==> src/rtl/dt_tx_pkg.sv <==
// Shared types and defaults for the triple-FIFO UART transmitter.
// Optional feature macro: UART_PARITY_EN (adds an even-parity bit to each frame).
package dt_tx_pkg;

   localparam int unsigned NUM_CH           = 3;
   localparam int unsigned CH_W             = 2;
   localparam int unsigned DEF_DATA_W       = 8;
   localparam int unsigned DEF_FIFO_DEPTH   = 32;
   localparam int unsigned DEF_CLKS_PER_BIT = 16;

   typedef enum logic [2:0] {
      ST_IDLE   = 3'd0,
      ST_LOAD   = 3'd1,
      ST_START  = 3'd2,
      ST_DATA   = 3'd3,
`ifdef UART_PARITY_EN
      ST_PARITY = 3'd4,
`endif
      ST_STOP   = 3'd5
   } tx_state_e;

   // Round-robin successor: 0 -> 1 -> 2 -> 0
   function automatic logic [CH_W-1:0] next_ch(input logic [CH_W-1:0] ch);
      return (ch == CH_W'(NUM_CH - 1)) ? '0 : ch + CH_W'(1);
   endfunction

endpackage

==> src/rtl/sync_fifo.sv <==
// Single-clock FIFO with registered read data, registered empty/full flags.
// A push while full is accepted only when a pop happens in the same cycle.
module sync_fifo #(
   parameter int unsigned DATA_W = 8,
   parameter int unsigned DEPTH  = 32
) (
   input  logic              clk,
   input  logic              rst_n,
   input  logic              wr_en,
   input  logic [DATA_W-1:0] din,
   input  logic              rd_en,
   output logic [DATA_W-1:0] dout,
   output logic              empty,
   output logic              full
);

   localparam int unsigned PTR_W = (DEPTH > 1) ? $clog2(DEPTH) : 1;
   localparam int unsigned CNT_W = PTR_W + 1;

   logic [DATA_W-1:0] mem [DEPTH];
   logic [PTR_W-1:0]  wr_ptr_q;
   logic [PTR_W-1:0]  rd_ptr_q;
   logic [CNT_W-1:0]  count_q;
   logic [CNT_W-1:0]  count_d;
   logic              empty_q;
   logic              full_q;
   logic [DATA_W-1:0] dout_q;
   logic              push;
   logic              pop;

   assign pop   = rd_en && !empty_q;
   assign push  = wr_en && (!full_q || pop);
   assign dout  = dout_q;
   assign empty = empty_q;
   assign full  = full_q;

   // Next occupancy from the accepted push/pop pair
   always_comb begin
      count_d = count_q;
      case ({push, pop})
         2'b10:   count_d = count_q + CNT_W'(1);
         2'b01:   count_d = count_q - CNT_W'(1);
         default: count_d = count_q;
      endcase
   end

   // Storage array, no reset needed
   always_ff @(posedge clk) begin
      if (push) mem[wr_ptr_q] <= din;
   end

   // Pointers, occupancy, flags and read data register
   always_ff @(posedge clk or negedge rst_n) begin
      if (!rst_n) begin
         wr_ptr_q <= '0;
         rd_ptr_q <= '0;
         count_q  <= '0;
         empty_q  <= 1'b1;
         full_q   <= 1'b0;
         dout_q   <= '0;
      end else begin
         if (push) wr_ptr_q <= wr_ptr_q + PTR_W'(1);
         if (pop) begin
            rd_ptr_q <= rd_ptr_q + PTR_W'(1);
            dout_q   <= mem[rd_ptr_q];
         end
         count_q <= count_d;
         empty_q <= (count_d == '0);
         full_q  <= (count_d == CNT_W'(DEPTH));
      end
   end

endmodule

==> src/rtl/triple_fifo_uart_tx.sv <==
// Three write-side FIFOs drained round-robin into one UART serializer.
// Optional feature macro: UART_PARITY_EN (inserts an even-parity bit before stop).
module triple_fifo_uart_tx
   import dt_tx_pkg::*;
#(
   parameter int unsigned DATA_W       = DEF_DATA_W,
   parameter int unsigned FIFO_DEPTH   = DEF_FIFO_DEPTH,
   parameter int unsigned CLKS_PER_BIT = DEF_CLKS_PER_BIT
) (
   input  logic              clk,
   input  logic              rst_n,
   input  logic              start,
   input  logic              wr_en_fifo_1,
   input  logic [DATA_W-1:0] data_in_fifo_1,
   input  logic              wr_en_fifo_2,
   input  logic [DATA_W-1:0] data_in_fifo_2,
   input  logic              wr_en_fifo_3,
   input  logic [DATA_W-1:0] data_in_fifo_3,
   output logic              tx
);

   localparam int unsigned BAUD_W = $clog2(CLKS_PER_BIT);
   localparam int unsigned BIT_W  = (DATA_W > 1) ? $clog2(DATA_W) : 1;

   logic [NUM_CH-1:0] wr_en_v;
   logic [DATA_W-1:0] din_v  [NUM_CH];
   logic [DATA_W-1:0] dout_v [NUM_CH];
   logic [NUM_CH-1:0] rd_en_v;
   logic [NUM_CH-1:0] empty_v;
   logic [NUM_CH-1:0] fifo_full_unused;

   tx_state_e         state_q, state_d;
   logic [BAUD_W-1:0] baud_q, baud_d;
   logic [BIT_W-1:0]  bit_q, bit_d;
   logic [DATA_W-1:0] shreg_q, shreg_d;
   logic [CH_W-1:0]   rr_q, rr_d;
   logic [CH_W-1:0]   sel_q, sel_d;
   logic              tx_q, tx_d;
`ifdef UART_PARITY_EN
   logic              par_q, par_d;
`endif

   logic              found;
   logic [CH_W-1:0]   pick_ch;
   logic              baud_done;

   assign wr_en_v   = {wr_en_fifo_3, wr_en_fifo_2, wr_en_fifo_1};
   assign din_v[0]  = data_in_fifo_1;
   assign din_v[1]  = data_in_fifo_2;
   assign din_v[2]  = data_in_fifo_3;
   assign baud_done = (baud_q == BAUD_W'(CLKS_PER_BIT - 1));
   assign tx        = tx_q;

   genvar g;
   for (g = 0; g < NUM_CH; g++) begin : g_fifo
      sync_fifo #(
         .DATA_W (DATA_W),
         .DEPTH  (FIFO_DEPTH)
      ) u_fifo (
         .clk   (clk),
         .rst_n (rst_n),
         .wr_en (wr_en_v[g]),
         .din   (din_v[g]),
         .rd_en (rd_en_v[g]),
         .dout  (dout_v[g]),
         .empty (empty_v[g]),
         .full  (fifo_full_unused[g])
      );
   end

   // Round-robin search: first non-empty channel starting at rr_q
   always_comb begin
      int unsigned c;
      found   = 1'b0;
      pick_ch = rr_q;
      c       = 0;
      for (int unsigned i = 0; i < NUM_CH; i++) begin
         c = int'(rr_q) + i;
         if (c >= NUM_CH) c = c - NUM_CH;
         if (!found && !empty_v[CH_W'(c)]) begin
            found   = 1'b1;
            pick_ch = CH_W'(c);
         end
      end
   end

   // FSM next-state, datapath next values and pop request
   always_comb begin
      state_d = state_q;
      baud_d  = baud_q;
      bit_d   = bit_q;
      shreg_d = shreg_q;
      rr_d    = rr_q;
      sel_d   = sel_q;
      tx_d    = 1'b1;
      rd_en_v = '0;
`ifdef UART_PARITY_EN
      par_d   = par_q;
`endif
      case (state_q)
         ST_IDLE: begin
            if (start && found) begin
               rd_en_v = NUM_CH'(1) << pick_ch;
               sel_d   = pick_ch;
               state_d = ST_LOAD;
            end
         end
         ST_LOAD: begin
            shreg_d = dout_v[sel_q];
`ifdef UART_PARITY_EN
            par_d   = ^dout_v[sel_q];
`endif
            baud_d  = '0;
            bit_d   = '0;
            state_d = ST_START;
         end
         ST_START: begin
            tx_d = 1'b0;
            if (baud_done) begin
               baud_d  = '0;
               state_d = ST_DATA;
            end else begin
               baud_d = baud_q + BAUD_W'(1);
            end
         end
         ST_DATA: begin
            tx_d = shreg_q[0];
            if (baud_done) begin
               baud_d  = '0;
               shreg_d = shreg_q >> 1;
               if (bit_q == BIT_W'(DATA_W - 1)) begin
                  bit_d   = '0;
`ifdef UART_PARITY_EN
                  state_d = ST_PARITY;
`else
                  state_d = ST_STOP;
`endif
               end else begin
                  bit_d = bit_q + BIT_W'(1);
               end
            end else begin
               baud_d = baud_q + BAUD_W'(1);
            end
         end
`ifdef UART_PARITY_EN
         ST_PARITY: begin
            tx_d = par_q;
            if (baud_done) begin
               baud_d  = '0;
               state_d = ST_STOP;
            end else begin
               baud_d = baud_q + BAUD_W'(1);
            end
         end
`endif
         ST_STOP: begin
            tx_d = 1'b1;
            if (baud_done) begin
               baud_d  = '0;
               rr_d    = next_ch(sel_q);
               state_d = ST_IDLE;
            end else begin
               baud_d = baud_q + BAUD_W'(1);
            end
         end
         default: state_d = ST_IDLE;
      endcase
   end

   // State and datapath registers; reset forces the line high at once
   always_ff @(posedge clk or negedge rst_n) begin
      if (!rst_n) begin
         state_q <= ST_IDLE;
         baud_q  <= '0;
         bit_q   <= '0;
         shreg_q <= '0;
         rr_q    <= '0;
         sel_q   <= '0;
         tx_q    <= 1'b1;
`ifdef UART_PARITY_EN
         par_q   <= 1'b0;
`endif
      end else begin
         state_q <= state_d;
         baud_q  <= baud_d;
         bit_q   <= bit_d;
         shreg_q <= shreg_d;
         rr_q    <= rr_d;
         sel_q   <= sel_d;
         tx_q    <= tx_d;
`ifdef UART_PARITY_EN
         par_q   <= par_d;
`endif
      end
   end

endmodule

==> config.mk <==
export PLATFORM = ihp-sg13g2
export DESIGN_NAME = triple_fifo_uart_tx
export DESIGN_NICKNAME = d
export VERILOG_FILES = /design/src/rtl/dt_tx_pkg.sv /design/src/rtl/sync_fifo.sv /design/src/rtl/triple_fifo_uart_tx.sv
export SDC_FILE = /design/constraint.sdc
export NUM_CORES = 1
export LEC_CHECK = 0
export BUFFER_PORTS_ARGS = -buffer_cell sg13g2_buf_2
export CAP_MARGIN = 20
export CORE_MARGIN = 17
export CORE_UTILIZATION = 25
export CTS_CLUSTER_SIZE = 7
export DETAILED_ROUTE_END_ITERATION = 8
export GPL_TIMING_DRIVEN = 1
export PLACE_DENSITY_LB_ADDON = 0.25
export SETUP_SLACK_MARGIN = 0.1
export SLEW_MARGIN = 20
export SYNTH_ARGS = -nofsm -noshare
export SYNTH_HDL_FRONTEND = slang
export SYNTH_SLANG_ARGS = --single-unit
==> constraint.sdc <==
create_clock -name clk -period 1.45 [get_ports clk]
set_input_delay 0.29 -clock clk [delete_from_list [all_inputs] [get_ports clk]]
set_output_delay 0.29 -clock clk [all_outputs]
set_load 0.03 [all_outputs]
==> impl_metrics.csv, run 1 <==
group,metric,value,unit
floorplanning,num_rows,145,
worst_setup_path,crit_path_end_kind,"flop",
global_routing,grt.busiest_layer,"Metal2",
floorplanning,n_tap_cell,0,
layout,antenna_cells,0,
global_routing,metal3_usage,0.0955,
clock_network,ctsLongestPathBuffers,4,
floorplanning,fp.coreArea,301000,um2
synth,synthFlopType,"dfrbpq_1",
sta,fin_crit_sh,1.05,
layout,area_delta_synth_final,25.5,%
worst_setup_path,cp_max_fo,8,
floorplanning,die_h,584,um
synth,ys_types,41,
sta,hold_viol,0,
synth,avgSynthCellArea,25.5,um2
synth,ys_seq_area_frac,0.562,
sta,slew_violations,0,
route,drc_errors,0,
global_routing,grt_max_degree,17,
floorplanning,die_area,342000,um2
global_routing,grt_pass1_wl,212000,um
route,via_per_inst,5.83,
floorplanning,ioPinCount,31,
clock_network,numCtsBuffers,174,
global_routing,grt_usage,0.0538,
route,first_pass_iters,4,
global_routing,grt_use_metal2,0.122,
global_routing,gr-total-overflow,0,
global_routing,metal4_usage,0,
worst_setup_path,startpoint_type,"flop",
clock_network,insertion_delay,0.42,ns
placement,dp_slack,-0.276,ns
power_and_ir_drop,powerDensity,930,nW/um2
clock_network,cts_sinks,869,
worst_setup_path,worst_ep_required_time,1.75,ns
clock_network,cts_tree,"done",
route,wl,143000,um
worst_setup_path,critPathKind,"reg -> reg",
power_and_ir_drop,p_total,88.4,mW
synth,netlist_instances,2969,
synth,ys_warn_count,1,
power_and_ir_drop,leakagePower,13700,nW
sta,rsz0062_at_grt,"yes",
sta,final.setup_skew,0.0222,ns
power_and_ir_drop,ir_worst_vdd,0.0123,V
sta,max_slew_margin,0.872,
min_path,hold_path.class,"in -> reg",
sta,drv_fanout,1,
floorplanning,start_util,0.251,
clock_network,htreeDepth,5,
sta,fin_crit,1.52,ns
global_routing,first_global_vias,27200,
sta,worst_pin_slew,0.322,ns
outcome,violations,"fanout limit, setup timing",
clock_network,clkTransAtPathRegs,0.02,ns
synth,synth_area,75800,um2
sta,setup_viol,321,
route,num_vias,24200,
route,wl_per_cell,34.5,um
route,antenna_left,0,
placement,place_congestion,0.442,
global_routing,antenna_found_initial,2,
layout,fin_nets,4185,
route,first_iter_violations,842,
worst_setup_path,arrival,1.83,ns
run,maxCapViolations,0,
sta,max_freq,0.656,GHz
sta,finalWorstSetupSlack,-0.0747,ns
placement,io_buffer_count,30,
outcome,status,"complete, but fails checks",
floorplanning,die_w,584,um
layout,drive_above_1_share,0.169,
synth,ys_ff_latch,869,
clock_network,cts_root_buf,"buf_16",
placement,hpwl,102000,um
==> per-stage QoR <==
step,TNS (ns),area (um2),cells,utilization,hold slack (ns)
after floorplan,-6.19,81700,3736,-,0.250
after global placement,-153.84,84300,3894,0.280,0.276
after detailed placement,-149.22,84300,3894,0.280,0.269
after CTS,-26.65,94200,4130,0.313,0.000208
after global routing,-96.79,95100,4159,0.315,0.0159
final,-10.47,95100,4159,0.315,0.140
==> placed cells by master, fill, tap and decap left out, types with 34 or more instances in the layout <==
master,count
nor2_1,47
mux4_1,192
a21oi_1,35
nor3_2,34
nand3_1,39
dfrbpq_1,856
or2_1,41
buf_16,207
buf_2,130
mux2_1,816
buf_1,249
nand2_1,43
nand2b_1,49
buf_4,39
tiehi,768
o21ai_1,89
buf_8,176
==> timing repair <==
action                     CTS  global route
pin swaps                   74            32
hold endpoints to repair     5             0
setup endpoints to repair  835           834
gates resized for setup    165            72
hold buffers                 2             0
setup buffers               54            29
==> registers in the layout, summed over array words and instances, names as in the netlist <==
name and cells:
tx 1, rr_q 2, g_fifo.u_fifo.count_q 18, g_fifo.u_fifo.dout 24
sel_q 2, baud_q 4, bit_q 3, g_fifo.u_fifo.rd_ptr_q 15
g_fifo.u_fifo.empty 3, g_fifo.u_fifo.wr_ptr_q 15, state_q 3, g_fifo.u_fifo.full 3
shreg_q 8, g_fifo.u_fifo.mem 768
==> worst paths after layout <==
check | start | end | slack (ns) | cells after the start
setup / recovery | state_q[2]$_DFFE_PN0P_ | g_fifo[1].u_fifo.mem[2][6]$_DFFE_PP_ | -0.07 | 9
hold / removal | data_in_fifo_1[4] | g_fifo[0].u_fifo.mem[30][4]$_DFFE_PP_ | 0.14 | 2
setup reg to reg | state_q[2]$_DFFE_PN0P_ | g_fifo[1].u_fifo.mem[2][6]$_DFFE_PP_ | -0.07 | 9
hold reg to reg | g_fifo[0].u_fifo.count_q[5]$_DFF_PN0_ | g_fifo[0].u_fifo.count_q[5]$_DFF_PN0_ | 0.28 | 1
max in group asynchronous | rst_n | g_fifo[1].u_fifo.dout[3]$_DFFE_PN0P_ | 0.89 | 3
min in group asynchronous | rst_n | g_fifo[1].u_fifo.count_q[0]$_DFF_PN0_ | 0.15 | 1
==> routing by layer <==
layer / wire, um / vias up
Metal1: - / 13200
Metal2: 74200 / 10900
Metal3: 68500 / 119
Metal4: 745 / 4
Metal5: 31 / -
==> Yosys cell counts (27+ instances only) <==
library cell,count,share of area
mux2_1,817,0.20
nor3_2,32,0.0069
mux4_1,192,0.097
buf_1,214,0.021
nor2_1,53,0.0051
buf_4,68,0.013
nand2b_1,49,0.0059
a22oi_1,30,0.0043
xnor2_1,31,0.0059
buf_2,76,0.0091
inv_1,27,0.0019
nand3_1,39,0.0047
nand2_1,59,0.0057
dfrbpq_1,869,0.56
or2_1,41,0.0049
a21oi_1,61,0.0073
o21ai_1,89,0.011
nor2b_1,32,0.0038
==> worst max-delay path, cell delays in order, from the launching register on <==
cell	delay (ns)
dfrbpq_2	0.19
nand2b_2	0.11
or4_1	0.18
a21o_2	0.18
and2_2	0.15
buf_8	0.11
buf_1	0.08
nor4_2	0.11
buf_8	0.14
mux2_1	0.16
==> logic make-up after synthesis <==
kind of cell / count (synthesis) / share of synthesized area
muxes: 1009 / 0.292
DFF: 869 / 0.562
and+or+nand+nor: 429 / 0.0573
buffers and inverters: 411 / 0.0530
AOI/OAI and AO/OA: 202 / 0.0262
xor gates and xnor gates: 48 / 0.00920
other: 1 / 0.0000958
==> report_power, final <==
group / internal (mW) / switching, mW / total [mW]
registers: 45.6 / 3.38 / 49.0
clock network: 17.8 / 8.22 / 26.0
logic: 8.81 / 4.64 / 13.5
total: 72.2 / 16.2 / 88.4
==> layout make-up <==
class                      instances  area (um2)
fill                           18900      206000
sequential                       869       42600
multi-input combinational       1688       29600
timing repair buffer             626        9100
clock buffer                     177        8030
tie                              768        5570
inverter                          28         161
clock inverter                     3        21.8
Power figures use the tool's default switching activity.
==> run 2: changes to the inputs <==
- HOLD_SLACK_MARGIN: not set -> 0.15
- MAX_ROUTING_LAYER: not set -> Metal4
==> run 2 against run 1 <==
Effect of this change: the run still ends with fanout limit, setup timing unresolved; combinational power hardly changed; final area is 1.1% higher; clock skew is 0.00090 ns lower; clock-buffer cell count stayed put; non-clock buffer count is 44 higher; final cell count is 1.1% higher; die area stayed put; critical path depth is 3 higher; fmax is 0.58% higher; utilization is 0.34 points higher; first-iteration DRC count is 6.9% higher; sequential power hardly changed; largest cell class unchanged; largest power group unchanged.
==> impl_metrics.csv, run 2 (same netlist as run 1, synthesis figures left out) <==
group,metric,value,unit
outcome,status,"complete, but fails checks",
outcome,violations,"fanout limit, setup timing",
worst_setup_path,crit_path_end_kind,"flop",
route,wl,144000,um
clock_network,cts_sinks,869,
worst_setup_path,critPathKind,"reg -> reg",
sta,final.setup_skew,0.0213,ns
sta,fin_crit,1.52,ns
layout,drive_above_1_share,0.174,
layout,utilization,0.319,
clock_network,insertion_delay,0.42,ns
floorplanning,start_util,0.251,
sta,worst_pin_slew,0.303,ns
power_and_ir_drop,leakagePower,13600,nW
layout,largest-register,"g_fifo.u_fifo.mem",
placement,place_congestion,0.542,
clock_network,ctsLongestPathBuffers,4,
floorplanning,n_tap_cell,0,
route,metal3_length,68500,um
placement,io_buffer_count,30,
power_and_ir_drop,p_total,88.5,mW
route,antenna_left,0,
placement,hpwl,102000,um
worst_setup_path,cp_max_fo,8,
power_and_ir_drop,ir_worst_vdd,0.0123,V
clock_network,htreeDepth,5,
layout,fillCellCount,18800,
global_routing,antenna_found_initial,2,
route,num_vias,24400,
route,drt-metal2-wl,74600,um
global_routing,grt_usage,0.0743,
global_routing,first_global_vias,27500,
sta,finalWorstSetupSlack,-0.0659,ns
placement,dpl_cell_area,84300,um2
sta,slew_violations,0,
min_path,hold_path.class,"in -> reg",
layout,final_common_cell,"dfrbpq_1",
layout,fin_nets,4229,
route,first_iter_violations,900,
layout,instances_no_fill,4205,
sta,max_slew_margin,0.879,
global_routing,grt_pass1_wl,212000,um
placement,placed_cells,3894,
clock_network,cts_tree,"done",
clock_network,numCtsBuffers,174,
route,wl_per_cell,34.2,um
power_and_ir_drop,powerDensity,921,nW/um2
global_routing,gr-total-overflow,0,
route,first_pass_iters,4,
floorplanning,ioPinCount,31,
floorplanning,die_w,584,um
sta,finalSetupTns,-8.22,ns
layout,register_area,42600,um2
layout,multiInputGateArea,29700,um2
clock_network,cts_root_buf,"buf_16",
floorplanning,die_area,342000,um2
clock_network,clkTransAtPathRegs,0.02,ns
floorplanning,die_h,584,um
layout,final_cell_mix,"854 x dfrbpq_1, 816 x mux2_1, 768 x tiehi, 256 x buf_1, 212 x buf_16",
global_routing,grt_max_degree,17,
floorplanning,fp.coreArea,301000,um2
route,metal4_length,905,um
route,via_per_inst,5.81,
worst_setup_path,startpoint_type,"flop",
worst_setup_path,worst_ep_required_time,1.75,ns
run,maxCapViolations,0,
floorplanning,num_rows,145,
layout,largest_reg_flops,768,
layout,area_delta_synth_final,26.8,%
sta,setup_viol,308,
min_path,holdPathStages,5,
sta,fin_crit_sh,1.05,
sta,max_freq,0.660,GHz
route,drc_errors,0,
sta,drv_fanout,1,
worst_setup_path,arrival,1.82,ns
layout,fin_area,96100,um2
sta,rsz0062_at_grt,"yes",
worst_setup_path,reg2reg_depth,12,
sta,hold_viol,0,
run 2: layer usage:
layer / GRT usage / share of wire
Metal4: 0 / 0.0063
Metal3: 0.0955 / 0.48
Metal2: 0.122 / 0.52
Metal5: - / 0
run 2: worst max-delay path: stages, from the launching register on:
cell and delay [ns]:
dfrbpq_2 0.22, buf_1 0.08, or2_1 0.11, a21oi_2 0.07, o21ai_1 0.07, buf_4 0.10, and2_2 0.12, buf_8 0.11
buf_8 0.08, buf_8 0.07, nor3_2 0.09, buf_8 0.12, mux2_1 0.16
run 2: report_power, final:
part / switching, mW / internal [mW]
Combinational: 4.67 / 8.89
Sequential: 3.38 / 45.6
Clock: 8.21 / 17.8
Total: 16.2 / 72.2
run 2: what timing repair did:
action                                 in CTS  in global routing
hold buffers                               28                  0
endpoints found under the hold margin     119                  0
pin swaps                                  74                 56
setup buffers                              54                 47
resized for setup                         165                120
setup endpoints to repair                 835                834
run 2: cell type report:
| type | instances | area share |
|---|---|---|
| inverters | 28 | 0.00172 |
| clock inverters | 3 | 0.000227 |
| clock buffers | 177 | 0.0836 |
| diodes | 2 | 0.000113 |
| multi-input cells | 1688 | 0.309 |
| tie cells | 768 | 0.0580 |
| repair buffers | 670 | 0.104 |
| flip-flops and latches | 869 | 0.443 |
run 2: stage by stage:
stage          hold WS (ns)  setup slack, ns
6_report              0.258          -0.0659
5_1_grt               0.185           -0.205
4_1_cts               0.158           -0.112
3_5_place_dp          0.269           -0.276
3_3_place_gp          0.276           -0.280
2_1_floorplan         0.250           -0.104
run 2: final timing paths:
path	endpoint	slack, ns	from
min in group asynchronous	g_fifo[1].u_fifo.count_q[0]$_DFF_PN0_	0.61	rst_n
min reg2reg	tx$_DFF_PN1_	0.28	shreg_q[0]$_DFFE_PN0P_
max	g_fifo[2].u_fifo.mem[0][1]$_DFFE_PP_	-0.07	g_fifo[1].u_fifo.empty$_DFF_PN1_
max reg2reg	g_fifo[2].u_fifo.mem[0][1]$_DFFE_PP_	-0.07	g_fifo[1].u_fifo.empty$_DFF_PN1_
min	g_fifo[2].u_fifo.count_q[0]$_DFF_PN0_	0.26	wr_en_fifo_3
max in group asynchronous	g_fifo[1].u_fifo.dout[3]$_DFFE_PN0P_	0.44	rst_n
